`src/rtl/serial_ha_adder.sv`:
```
// Bit-serial adder, LSB first. Two half-adder stages and a carry flop process
// one bit per clock. The result is published on sum/cout only when complete.
//
// state | meaning
// IDLE  | waiting for start; sum/cout hold the last result
// SHIFT | one operand bit pair consumed per clock
// DONE  | one-cycle pulse, sum/cout newly valid
module serial_ha_adder #(
    parameter int WIDTH = 8
) (
    input  logic             clk,
    input  logic             rst_n,
    input  logic             start,
    input  logic [WIDTH-1:0] a_in,
    input  logic [WIDTH-1:0] b_in,
    output logic             busy,
    output logic             done,
    output logic [WIDTH-1:0] sum,
    output logic             cout
);

    localparam int CW = $clog2(WIDTH);

    typedef enum logic [1:0] {
        IDLE  = 2'd0,
        SHIFT = 2'd1,
        DONE  = 2'd2
    } state_t;

    state_t           state_q;
    state_t           state_d;
    logic [WIDTH-1:0] a_q;
    logic [WIDTH-1:0] b_q;
    logic [WIDTH-1:0] res_q;
    logic [WIDTH-1:0] res_next;
    logic             carry_q;
    logic [CW-1:0]    cnt_q;
    logic             last_bit;

    logic ha0_s;
    logic ha0_c;
    logic ha1_s;
    logic ha1_c;
    logic carry_next;

    // Two half-adder stages: operand bits first, then the running carry.
    always_comb begin
        ha0_s      = a_q[0] ^ b_q[0];
        ha0_c      = a_q[0] & b_q[0];
        ha1_s      = ha0_s ^ carry_q;
        ha1_c      = ha0_s & carry_q;
        carry_next = ha0_c | ha1_c;
        res_next   = {ha1_s, res_q[WIDTH-1:1]};
        last_bit   = (cnt_q == CW'(WIDTH - 1));
    end

    // State register.
    always_ff @(posedge clk or negedge rst_n) begin
        if (!rst_n) begin
            state_q <= IDLE;
        end else begin
            state_q <= state_d;
        end
    end

    // Next-state logic and status decodes; start is only looked at in IDLE.
    always_comb begin
        state_d = state_q;
        busy    = 1'b0;
        done    = 1'b0;
        case (state_q)
            IDLE: begin
                if (start) begin
                    state_d = SHIFT;
                end
            end
            SHIFT: begin
                busy = 1'b1;
                if (last_bit) begin
                    state_d = DONE;
                end
            end
            DONE: begin
                done    = 1'b1;
                state_d = IDLE;
            end
            default: begin
                state_d = IDLE;
            end
        endcase
    end

    // Operand capture, serial shift and result publication.
    // The counter holds on the final bit so it never wraps mid-operation.
    always_ff @(posedge clk or negedge rst_n) begin
        if (!rst_n) begin
            a_q     <= '0;
            b_q     <= '0;
            res_q   <= '0;
            carry_q <= 1'b0;
            cnt_q   <= '0;
            sum     <= '0;
            cout    <= 1'b0;
        end else begin
            case (state_q)
                IDLE: begin
                    if (start) begin
                        a_q     <= a_in;
                        b_q     <= b_in;
                        res_q   <= '0;
                        carry_q <= 1'b0;
                        cnt_q   <= '0;
                    end
                end
                SHIFT: begin
                    a_q     <= a_q >> 1;
                    b_q     <= b_q >> 1;
                    res_q   <= res_next;
                    carry_q <= carry_next;
                    if (last_bit) begin
                        sum  <= res_next;
                        cout <= carry_next;
                    end else begin
                        cnt_q <= cnt_q + CW'(1);
                    end
                end
                default: begin
                end
            endcase
        end
    end

endmodule
```
`config.mk`:
```
export PLATFORM = asap7
export DESIGN_NAME = serial_ha_adder
export DESIGN_NICKNAME = d
export VERILOG_FILES = /design/src/rtl/serial_ha_adder.sv
export SDC_FILE = /design/constraint.sdc
export NUM_CORES = 1
export LEC_CHECK = 0
export ABC_CLOCK_PERIOD_IN_PS = 140
export BUFFER_PORTS_ARGS = -buffer_cell BUFx2_ASAP7_75t_R
export CORE_MARGIN = 1.2
export CORE_UTILIZATION = 50
export CORNER = BC
export DETAILED_ROUTE_END_ITERATION = 8
export PLACE_DENSITY = 0.75
export REMOVE_ABC_BUFFERS = 1
export SETUP_SLACK_MARGIN = 40.0
export SLEW_MARGIN = 10
export SYNTH_ARGS = -nofsm -noshare
export SYNTH_HDL_FRONTEND = slang
export SYNTH_SLANG_ARGS = --single-unit
```
`constraint.sdc`:
```
# times in ps, capacitances in fF
create_clock -name clk -period 140 [get_ports clk]
set_input_delay 7 -clock clk [delete_from_list [all_inputs] [get_ports clk]]
set_output_delay 7 -clock clk [all_outputs]
set_load 1 [all_outputs]
```
==> summary.txt, run 1 <==
Logic synthesis
  – Post-synthesis cell area: 26.81 um^2
  – Synth Flop Type: DFFASRHQNx1
  – Average size of a mapped cell: 0.1550 um^2
  – Area share of the largest cell type after synthesis: 53.72%
  – Synth top area cells: DFFASRHQNx1, AOI21x1, OA211x2, INVx1, OR3x1
  – Largest family of logic cells by synthesized area: compound AO/OA/AOI/OAI gates
  – XOR/XNOR Fraction of Synth Area: 0%
  – Mapped Cells: 173
  – Yosys top cell by area: DFFASRHQNx1
  – Synth unique cells: 25
  – #FFs+latches synth: 38
  – Seq/Total Area, Yosys: a little over half
  – Post-synth ARST share: 100.0%
  – Adder-cell share of the synthesized area: 0.7613%
  – Count of warnings emitted by yosys: 1
  – Compound-Gate Fraction of Synth Area: 24.96%
  – Post-synthesis simple-gate area fraction: 10.93%

Route
  – Antenna-violating nets left: 0
  – Post-detailed-route via-to-cell ratio: between 5 and 6
  – Per-cell routed wire length: 1.454 um
  – Vias post-DR: 2036
  – Final wirelength: 503 um
  – DRC: 0
  – Drt pass-1 iters: 4
  – Initial DRC Count: 54

Clock network
  – Root Buffer: BUFx2
  – Clock latency on the worst-skew pair: 38 ps
  – Clock Path Buffers: 2
  – CTS Sinks: 38
  – Worst-path clk slew: 25 ps
  – H-tree depth: 2
  – TritonCTS buffer count: 5
  – TritonCTS clock tree: done

Floorplanning
  – Initial Util: 52.78%
  – I/O Pins: 30
  – Die width: just under 10 um
  – Die area: around 95 um^2
  – Die Span Y: 9.722 um
  – Core Footprint: between 50 and 60 um^2
  – Row Count: 26

Worst setup path
  – Critical Path AT: 181 ps
  – Critical path required time: between 150 and 200 ps
  – Type of element capturing the critical path: flop
  – CP Max Fanout: 18
  – Critical path class: flop to flop
  – CP Launch Type: flop
  – R2r worst-path depth: 4

STA
  – Clock Skews: 2.713 ps
  – RSZ-0062 raised after global routing: true
  – Endpoints failing setup: 35
  – Setup TNS: -358.5 ps
  – Slack of the critical path: -14.92 ps
  – Fmax: 6455 MHz
  – Final Cycle Share: 110.7%
  – Max-slew violations: 0
  – Slew HR: 61.60%
  – Min cycle time layout: approximately 150 ps
  – Worst-Margin Slew: about 120 ps
  – Final Hold Viols: 0

Cells and area
  – Most frequent cells in the layout: BUFx2, DFFASRHQNx1, TIEHIx1
  – Area growth syn-to-layout: 39.91%
  – Post-layout instance area: 37.51 um^2
  – Core Util, Final: 73.85%
  – Fillers: 240
  – Nets: ~310
  – Ratio of cells with drive above 1 in the final layout: 43.20%
  – N_diodes: 0
  – Layout Cells excl Fill: 346
  – Most common cell after layout, fill and taps aside: BUFx2

Place
  – Routability cong.: 0.5101
  – DP Cell Count: a little under 300
  – Placed Area: 32.63 um^2
  – Final HPWL DP: 305.2 um
  – DP Worst Slack: -8.610 ps
  – # port buffers: 29

GRT
  – Vias in the first global route: 1863
  – Maximum number of pins on one net before global-route repair: 38
  – Gr usage total: 6.550%
  – Grt ovf: 0
  – First-pass GRT wire length: roughly 820 um

Hold path
  – Hold Crit Depth: 5
  – Worst hold path class: primary input to flop

Pwr
  – Total internal power: 1.640 mW
  – Sw Ratio: 36.66%
  – Seq pwr share: approximately a third
  – Peak VDD IR: 0.01412 V
  – Net Switching: 949.4 uW
  – Power Density: 69030 nW/um^2
  – Clk pwr share: 7.9%
  – Comb pwr share: 59.5%
  – Static Leak: 18.19 nW

Run status
  – Result of the run: finished with violations
  – Failing checks: negative setup slack

Flow run
  – Max-cap viol count: 0
[final timing paths]
| kind | startpoint | end | slack (ps) |
|---|---|---|---|
| worst max-delay path | state_q[0] | cout | -15 |
| worst min-delay path | a_in[4] | a_q[4] | 3 |
| worst max register to register | state_q[0] | cout | -15 |
| worst min register to register | b_q[1] | b_q[1] | 40 |
| max in group asynchronous | rst_n | res_q[7] | 80 |
| min in group asynchronous | rst_n | sum[5] | 7 |
[routing by layer]
layer  share of wire [%]  wire length (um)  track usage, %
M2                    36               181           13.76
M3                    50               253           13.23
M4                   9.5                48           2.137
M5                   3.8                19           2.740
M6                     0                 0               0
M7                     0                 0               0
[flip-flops by register name (all words and copies together), names as in the netlist]
register  flops
res_q         7
cout          1
state_q       2
a_q           8
b_q           8
cnt_q         3
carry_q       1
sum           8
[worst max-delay path, cell delays in order (launching register included)]
cell and delay, ps:
DFFASRHQNx1 55, INVx2 17, AND3x1 26, BUFx6f 20
OA21x2 20
[cell families after synthesis]
kind of cell / after synthesis
other: 1
DFF: 38
adders and majority gates: 1
buffers and inverters: 44
AOI/OAI and AO/OA: 57
and+or+nand+nor: 32
[Yosys cell counts (all sizes together) (2+ instances only)]
| cell | n |
|---|---|
| NOR2 | 2 |
| AND2 | 2 |
| AO22 | 4 |
| OA21 | 11 |
| OR3 | 15 |
| OA211 | 14 |
| DFFASRHQN | 38 |
| AO21 | 4 |
| AOI21 | 14 |
| OAI22 | 8 |
| NAND2 | 11 |
| BUF | 11 |
| INV | 33 |
[power by group through the flow]
| stage | Combinational, mW | Sequential (mW) | Clock, mW |
|---|---|---|---|
| after global placement | 1.21 | 0.856 | 0 |
| after detailed placement | 1.22 | 0.858 | 0 |
| after CTS | 1.43 | 0.845 | 0.206 |
| after global routing | 1.61 | 0.858 | 0.217 |
| final | 1.54 | 0.845 | 0.204 |
| after floorplan | 0.881 | 0.882 | 0 |
[through the flow]
stage,total power [mW],hold WS (ps)
6_report,2.590,3.325
3_3_place_gp,2.063,32.16
2_1_floorplan,1.764,-9.904
3_5_place_dp,2.076,31.88
4_1_cts,2.486,1.203
5_1_grt,2.682,2.093
[repair_timing]
| item | 4_1_cts | 5_1_grt |
|---|---|---|
| setup buffers | 12 | 7 |
| hold buffers | 20 | 1 |
| pin swaps | 14 | 5 |
| endpoints found under the hold margin | 55 | 1 |
| resized for setup | 23 | 4 |
| gates cloned | 3 | 0 |
| setup endpoints to repair | 49 | 49 |
[layout make-up]
type / instances / area [um^2] / area share (%)
inverters: 33 / 1.618 / 4.314
well taps: 52 / 1.516 / 4.042
flip-flops and latches: 38 / 14.41 / 38.40
repair buffers: 86 / 7.684 / 20.48
clock buffers: 7 / 0.5103 / 1.360
tie cells: 38 / 1.662 / 4.431
multi-input cells: 91 / 10.05 / 26.78
clock inverters: 1 / 0.07290 / 0.1943
(Power assumes the default switching activity.)
==> inputs of run 2 (changes only) <==
Settings changed: SKIP_CTS_REPAIR_TIMING from default to 1.
==> summary.txt, run 2 (same netlist as run 1, synthesis figures left out) <==
Run status
  – Result of the run: finished with violations
  – Failing checks: negative hold slack, negative setup slack

Pwr
  – Peak VDD IR: 0.01286 V (-8.9%)
  – Static Leak: 17.53 nW (-3.6%)
  – Power Density: 68510 nW/um^2 (-0.76%)

Clock network
  – CTS Sinks: 38 (unchanged)
  – Root Buffer: BUFx2
  – H-tree depth: 2 (unchanged)
  – Clock latency on the worst-skew pair: 38 ps (about the same)
  – Worst-path clk slew: 26 ps (about the same)
  – TritonCTS clock tree: done
  – TritonCTS buffer count: 5 (unchanged)
  – Clock Path Buffers: 2 (unchanged)

STA
  – Worst hold slack: -1.151 ps (-4.476 ps)
  – Slew HR: 59.89% (-1.7 points)
  – Final Hold Viols: 2 (+2)
  – Min cycle time layout: 156.0 ps (+1.109 ps)
  – Slack of the critical path: -16.03 ps (-1.109 ps)
  – RSZ-0062 raised after global routing: true
  – Max-slew violations: 0 (unchanged)
  – Clock Skews: 2.660 ps (-0.05320 ps)
  – Fmax: 6409 MHz (-0.71%)
  – Final Cycle Share: 111.5% (+0.79 points)
  – Worst-Margin Slew: 128.4 ps (+5.458 ps)
  – Endpoints failing setup: 36 (+2.9%)

Route
  – Per-cell routed wire length: 1.510 um (+3.9%)
  – Vias post-DR: 2002 (-1.7%)
  – Final wirelength: 512 um (+1.8%)
  – Initial DRC Count: 29 (-46%)
  – Antenna-violating nets left: 0 (unchanged)
  – Post-detailed-route via-to-cell ratio: 5.906 (+0.36%)
  – Drt pass-1 iters: 4 (unchanged)
  – DRC: 0 (unchanged)

Cells and area
  – N_diodes: 0 (unchanged)
  – Multi-input gate area: 10.15 um^2 (+1.0%)
  – Area growth syn-to-layout: 37.36%
  – Post-layout instance area: 36.83 um^2 (-1.8%)
  – Core Util, Final: 72.50% (-1.3 points)
  – Most frequent cells in the layout: BUFx2, DFFASRHQNx1, TIEHIx1
  – Fillers: 242 (+0.83%)
  – Most common cell after layout, fill and taps aside: BUFx2
  – Nets: 306 (-2.2%)
  – Reg area: 14.41 um^2 (unchanged)
  – Top Registers: a_q x8, b_q x8, sum x8
  – Ratio of cells with drive above 1 in the final layout: 43.21% (about the same)

Floorplanning
  – I/O Pins: 30 (unchanged)
  – Core Footprint: 50.80 um^2 (unchanged)
  – Row Count: 26 (unchanged)
  – Die area: 94.52 um^2 (unchanged)
  – Die Span Y: 9.722 um (unchanged)
  – Die width: 9.722 um (unchanged)
  – Initial Util: 52.78% (unchanged)

Worst setup path
  – Critical path class: flop to flop
  – Type of element capturing the critical path: flop
  – R2R setup slack: -16 ps (about the same)
  – Critical path, cell by cell: INVx2 -> NAND2x2 -> INVx5 -> BUFx6f -> OA211x2 -> AOI21x1
  – CP Launch Type: flop
  – CP Max Fanout: 8 (-10)
  – Critical Path AT: 182 ps (about the same)
  – Slowest-stage cell, CP: DFFASRHQNx1
  – Critical path required time: 166 ps (about the same)
  – Delay of the slowest critical-path stage: 54 ps (about the same)

Place
  – Routability cong.: 0.5101 (unchanged)
  – Placed Area: 32.63 um^2 (unchanged)
  – Final HPWL DP: 305.2 um (unchanged)
  – # port buffers: 29 (unchanged)

GRT
  – GR Util M2: 13.16% (-0.60 points)
  – Busiest grt layer: M2
  – Vias in the first global route: 1668 (-10%)
  – GR Util M3: 11.65% (-1.6 points)
  – M4 usage: 1.844% (-0.29 points)
  – Maximum number of pins on one net before global-route repair: 39 (+2.6%)
  – First-pass GRT wire length: 755 um (-8.3%)
  – Gr usage total: 5.967% (-0.58 points)
  – Grt ovf: 0 (unchanged)

Hold path
  – Worst hold path class: primary input to async pin

Flow run
  – Max-cap viol count: 0 (unchanged)
## run 2: path summary, 6_finish.rpt
kind,startpoint,end,cells past startpoint
hold reg to reg,b_q[5],b_q[5],1
setup / recovery,state_q[0],a_q[2],6
setup reg to reg,state_q[0],a_q[2],6
hold / removal,rst_n,sum[6],2
max in group asynchronous,rst_n,state_q[1],2
min in group clk,a_in[7],a_q[7],4
## run 2: critical path: cells and delay by family, from the launching register on
| family | cells | cell delay (ps) |
|---|---|---|
| buffers and inverters | 3 | 38 |
| DFF | 1 | 54 |
| and+or+nand+nor | 1 | 15 |
| AOI/OAI and AO/OA | 2 | 33 |
## run 2: layer usage
layer  vias to the layer above  routed length [um]
M2                        1114                 196
M5                           0                  17
M3                         108                 260
M7                           -                   0
M6                           0                   0
M1                         762                   -
M4                          18                  37
## run 2: where the power goes
| group | internal [mW] | leakage [nW] | switching, mW |
|---|---|---|---|
| Combinational | 0.811 | 12.8 | 0.662 |
| Clock | 0.0703 | 0.353 | 0.134 |
| Sequential | 0.698 | 4.41 | 0.148 |
## run 2: final cells by class
type	count	share of cell area, %
inverter	33	4.434
tap	52	4.117
sequential	38	39.11
tie	38	4.513
multi-input combinational	91	27.55
timing repair buffer	78	18.45
clock inverter	1	0.1979
timing repair inverter	1	0.2375
clock buffer	7	1.386
## run 2: stage by stage
step | TNS [ps] | cells | total power, mW | setup slack, ps
after CTS | -305.9 | 303 | 2.272 | -16.61
after detailed placement | -170.3 | 295 | 2.076 | -8.610
after floorplan | -1787 | 199 | 1.764 | -66.54
final | -329.0 | 339 | 2.523 | -16.03
after global placement | -163.7 | 295 | 2.063 | -7.906
after global routing | -453.6 | 339 | 2.611 | -19.41
==> inputs of run 3 (changes only) <==
Settings changed: SETUP_SLACK_MARGIN 40.0 to default.
==> summary.txt, run 3 (same netlist as run 1, synthesis figures left out) <==
GRT
  – M4 usage: 1.844% (unchanged)
  – GR Util M2: 13.16% (unchanged)
  – GR Util M3: 11.65% (unchanged)
  – First-pass GRT wire length: 755 um (unchanged)
  – Busiest grt layer: M2
  – Grt ovf: 0 (unchanged)
  – Vias in the first global route: 1668 (unchanged)
  – Gr usage total: 5.967% (unchanged)
  – Maximum number of pins on one net before global-route repair: 39 (unchanged)

Worst setup path
  – Critical path class: flop to flop
  – Crit path to: a_q[2]
  – CP Max Fanout: 8 (unchanged)
  – Worst reg2reg path endpoint: a_q[2]
  – Reg2reg start: state_q[0]
  – R2R setup slack: -15 ps (about the same)
  – CP top delay family: flip-flops
  – Critical path required time: 166 ps (about the same)
  – Delay of the slowest critical-path stage: 54 ps (about the same)
  – CP Launch Type: flop
  – Critical Path AT: 181 ps (about the same)
  – Type of element capturing the critical path: flop
  – R2r worst-path depth: 6 (unchanged)
  – CP bufs+invs: 3 (unchanged)
  – Critical path, cell by cell: INVx2 -> NAND2x2 -> INVx5 -> BUFx6f -> OA211x2 -> AOI21x1
  – Cell count along the critical path: 6 (unchanged)
  – Worst Setup SP: state_q[0]
  – Slowest-stage cell, CP: DFFASRHQNx1

Pwr
  – Static Leak: 16.64 nW (-5.1%)
  – Comb pwr share: 56.9% (-1.5 points)
  – Sw Ratio: 37.86% (+0.45 points)
  – Power Density: 67870 nW/um^2 (-0.93%)
  – Peak VDD IR: 0.01272 V (-1.2%)
  – Total internal power: 1.516 mW (-4.0%)
  – Clk pwr share: 8.4% (+0.3 points)
  – Seq pwr share: 34.7% (+1.2 points)
  – Net Switching: 923.9 uW (-2.1%)

Clock network
  – Clock latency on the worst-skew pair: 38 ps (about the same)
  – H-tree depth: 2 (unchanged)
  – CTS Sinks: 38 (unchanged)
  – Clock Path Buffers: 2 (unchanged)
  – Root Buffer: BUFx2
  – TritonCTS buffer count: 5 (unchanged)
  – TritonCTS clock tree: done
  – Worst-path clk slew: 26 ps (about the same)

STA
  – RSZ-0062 raised after global routing: true
  – Slack of the critical path: -14.86 ps (+1.174 ps)
  – Clock Skews: 2.703 ps (+0.04299 ps)
  – Max-slew violations: 0 (unchanged)
  – Fmax: 6458 MHz (+0.76%)
  – Final Hold Viols: 8 (+6)
  – Endpoints failing setup: 36 (unchanged)
  – Worst-Margin Slew: 127.7 ps (-0.6219 ps)
  – Slew HR: 60.08% (+0.19 points)
  – Worst hold slack: -1.692 ps (-0.5414 ps)
  – Final Cycle Share: 110.6% (-0.84 points)
  – Setup TNS: -322.3 ps (+6.709 ps)
  – Min cycle time layout: 154.9 ps (-1.174 ps)

Cells and area
  – Most common cell after layout, fill and taps aside: BUFx2
  – Reg area: 14.41 um^2 (unchanged)
  – Ratio of cells with drive above 1 in the final layout: 40.71% (-2.5 points)
  – N_diodes: 0 (unchanged)
  – Fillers: 252 (+4.1%)
  – Most frequent cells in the layout: BUFx2, DFFASRHQNx1, TIEHIx1
  – Area growth syn-to-layout: 34.09%
  – Nets: 299 (-2.3%)
  – Top Registers: a_q x8, b_q x8, sum x8
  – Post-layout instance area: 35.95 um^2 (-2.4%)
  – Multi-input gate area: 10.00 um^2 (-1.4%)
  – Layout Cells excl Fill: 332 (-2.1%)

Floorplanning
  – Row Count: 26 (unchanged)
  – Die area: 94.52 um^2 (unchanged)
  – Core Footprint: 50.80 um^2 (unchanged)
  – Die Span Y: 9.722 um (unchanged)
  – I/O Pins: 30 (unchanged)
  – Die width: 9.722 um (unchanged)
  – Initial Util: 52.78% (unchanged)

Route
  – Drt pass-1 iters: 4 (unchanged)
  – DRC: 0 (unchanged)
  – Antenna-violating nets left: 0 (unchanged)
  – Final wirelength: 504 um (-1.6%)
  – Post-detailed-route via-to-cell ratio: 5.931 (+0.43%)
  – Per-cell routed wire length: 1.518 um (+0.51%)
  – Vias post-DR: 1969 (-1.6%)
  – Initial DRC Count: 26 (-10%)

Run status
  – Result of the run: finished with violations
  – Failing checks: negative hold slack, negative setup slack

Place
  – Placed Area: 32.63 um^2 (unchanged)
  – DP Cell Count: 295 (unchanged)
  – Routability cong.: 0.5101 (unchanged)
  – # port buffers: 29 (unchanged)
  – Final HPWL DP: 305.2 um (unchanged)
  – DP Worst Slack: -8.610 ps (unchanged)

Hold path
  – Worst hold path class: primary input to async pin

Flow run
  – Max-cap viol count: 0 (unchanged)
run 3: cell types whose count changed in the layout (fill, tap and decap cells not counted), sizes merged:
cell and delta:
BUF -7
run 3: power by group through the flow:
stage	clock network [mW]	registers (mW)	logic [mW]
3_3_place_gp	0	0.856	1.21
4_1_cts	0.206	0.844	1.22
2_1_floorplan	0	0.882	0.881
6_report	0.204	0.846	1.39
3_5_place_dp	0	0.858	1.22
5_1_grt	0.217	0.859	1.45
run 3: stage by stage:
| step | util (%) | power [mW] |
|---|---|---|
| finish | 70.78 | 2.440 |
| global route | 70.78 | 2.528 |
| CTS | 65.38 | 2.272 |
| detailed placement | 64.24 | 2.076 |
| global placement | 64.24 | 2.063 |
| floorplan | - | 1.764 |
run 3: layout make-up:
| cell class | count | area share (%) |
|---|---|---|
| clock buffer | 7 | 1.419 |
| clock inverter | 1 | 0.2028 |
| inverter | 33 | 4.542 |
| multi-input combinational | 91 | 27.82 |
| sequential | 38 | 40.06 |
| tap | 52 | 4.217 |
| tie | 38 | 4.623 |
| timing repair buffer | 71 | 16.87 |
| timing repair inverter | 1 | 0.2433 |
run 3: how the worst min path moves through the flow:
stage,to,slack (ps),cells past startpoint
2_1_floorplan,a_q[0],-10,0
3_3_place_gp,cnt_q[2],32,3
3_5_place_dp,cnt_q[2],32,3
4_1_cts,cnt_q[2],-13,3
5_1_grt,sum[6],-0.8,2
6_report,sum[6],-2,2
run 3: per-layer routing:
metal	vias to the layer above	routed length, um
M2	1101	196
M3	102	251
M1	748	-
M5	0	19
M7	-	0
M4	18	37
M6	0	0
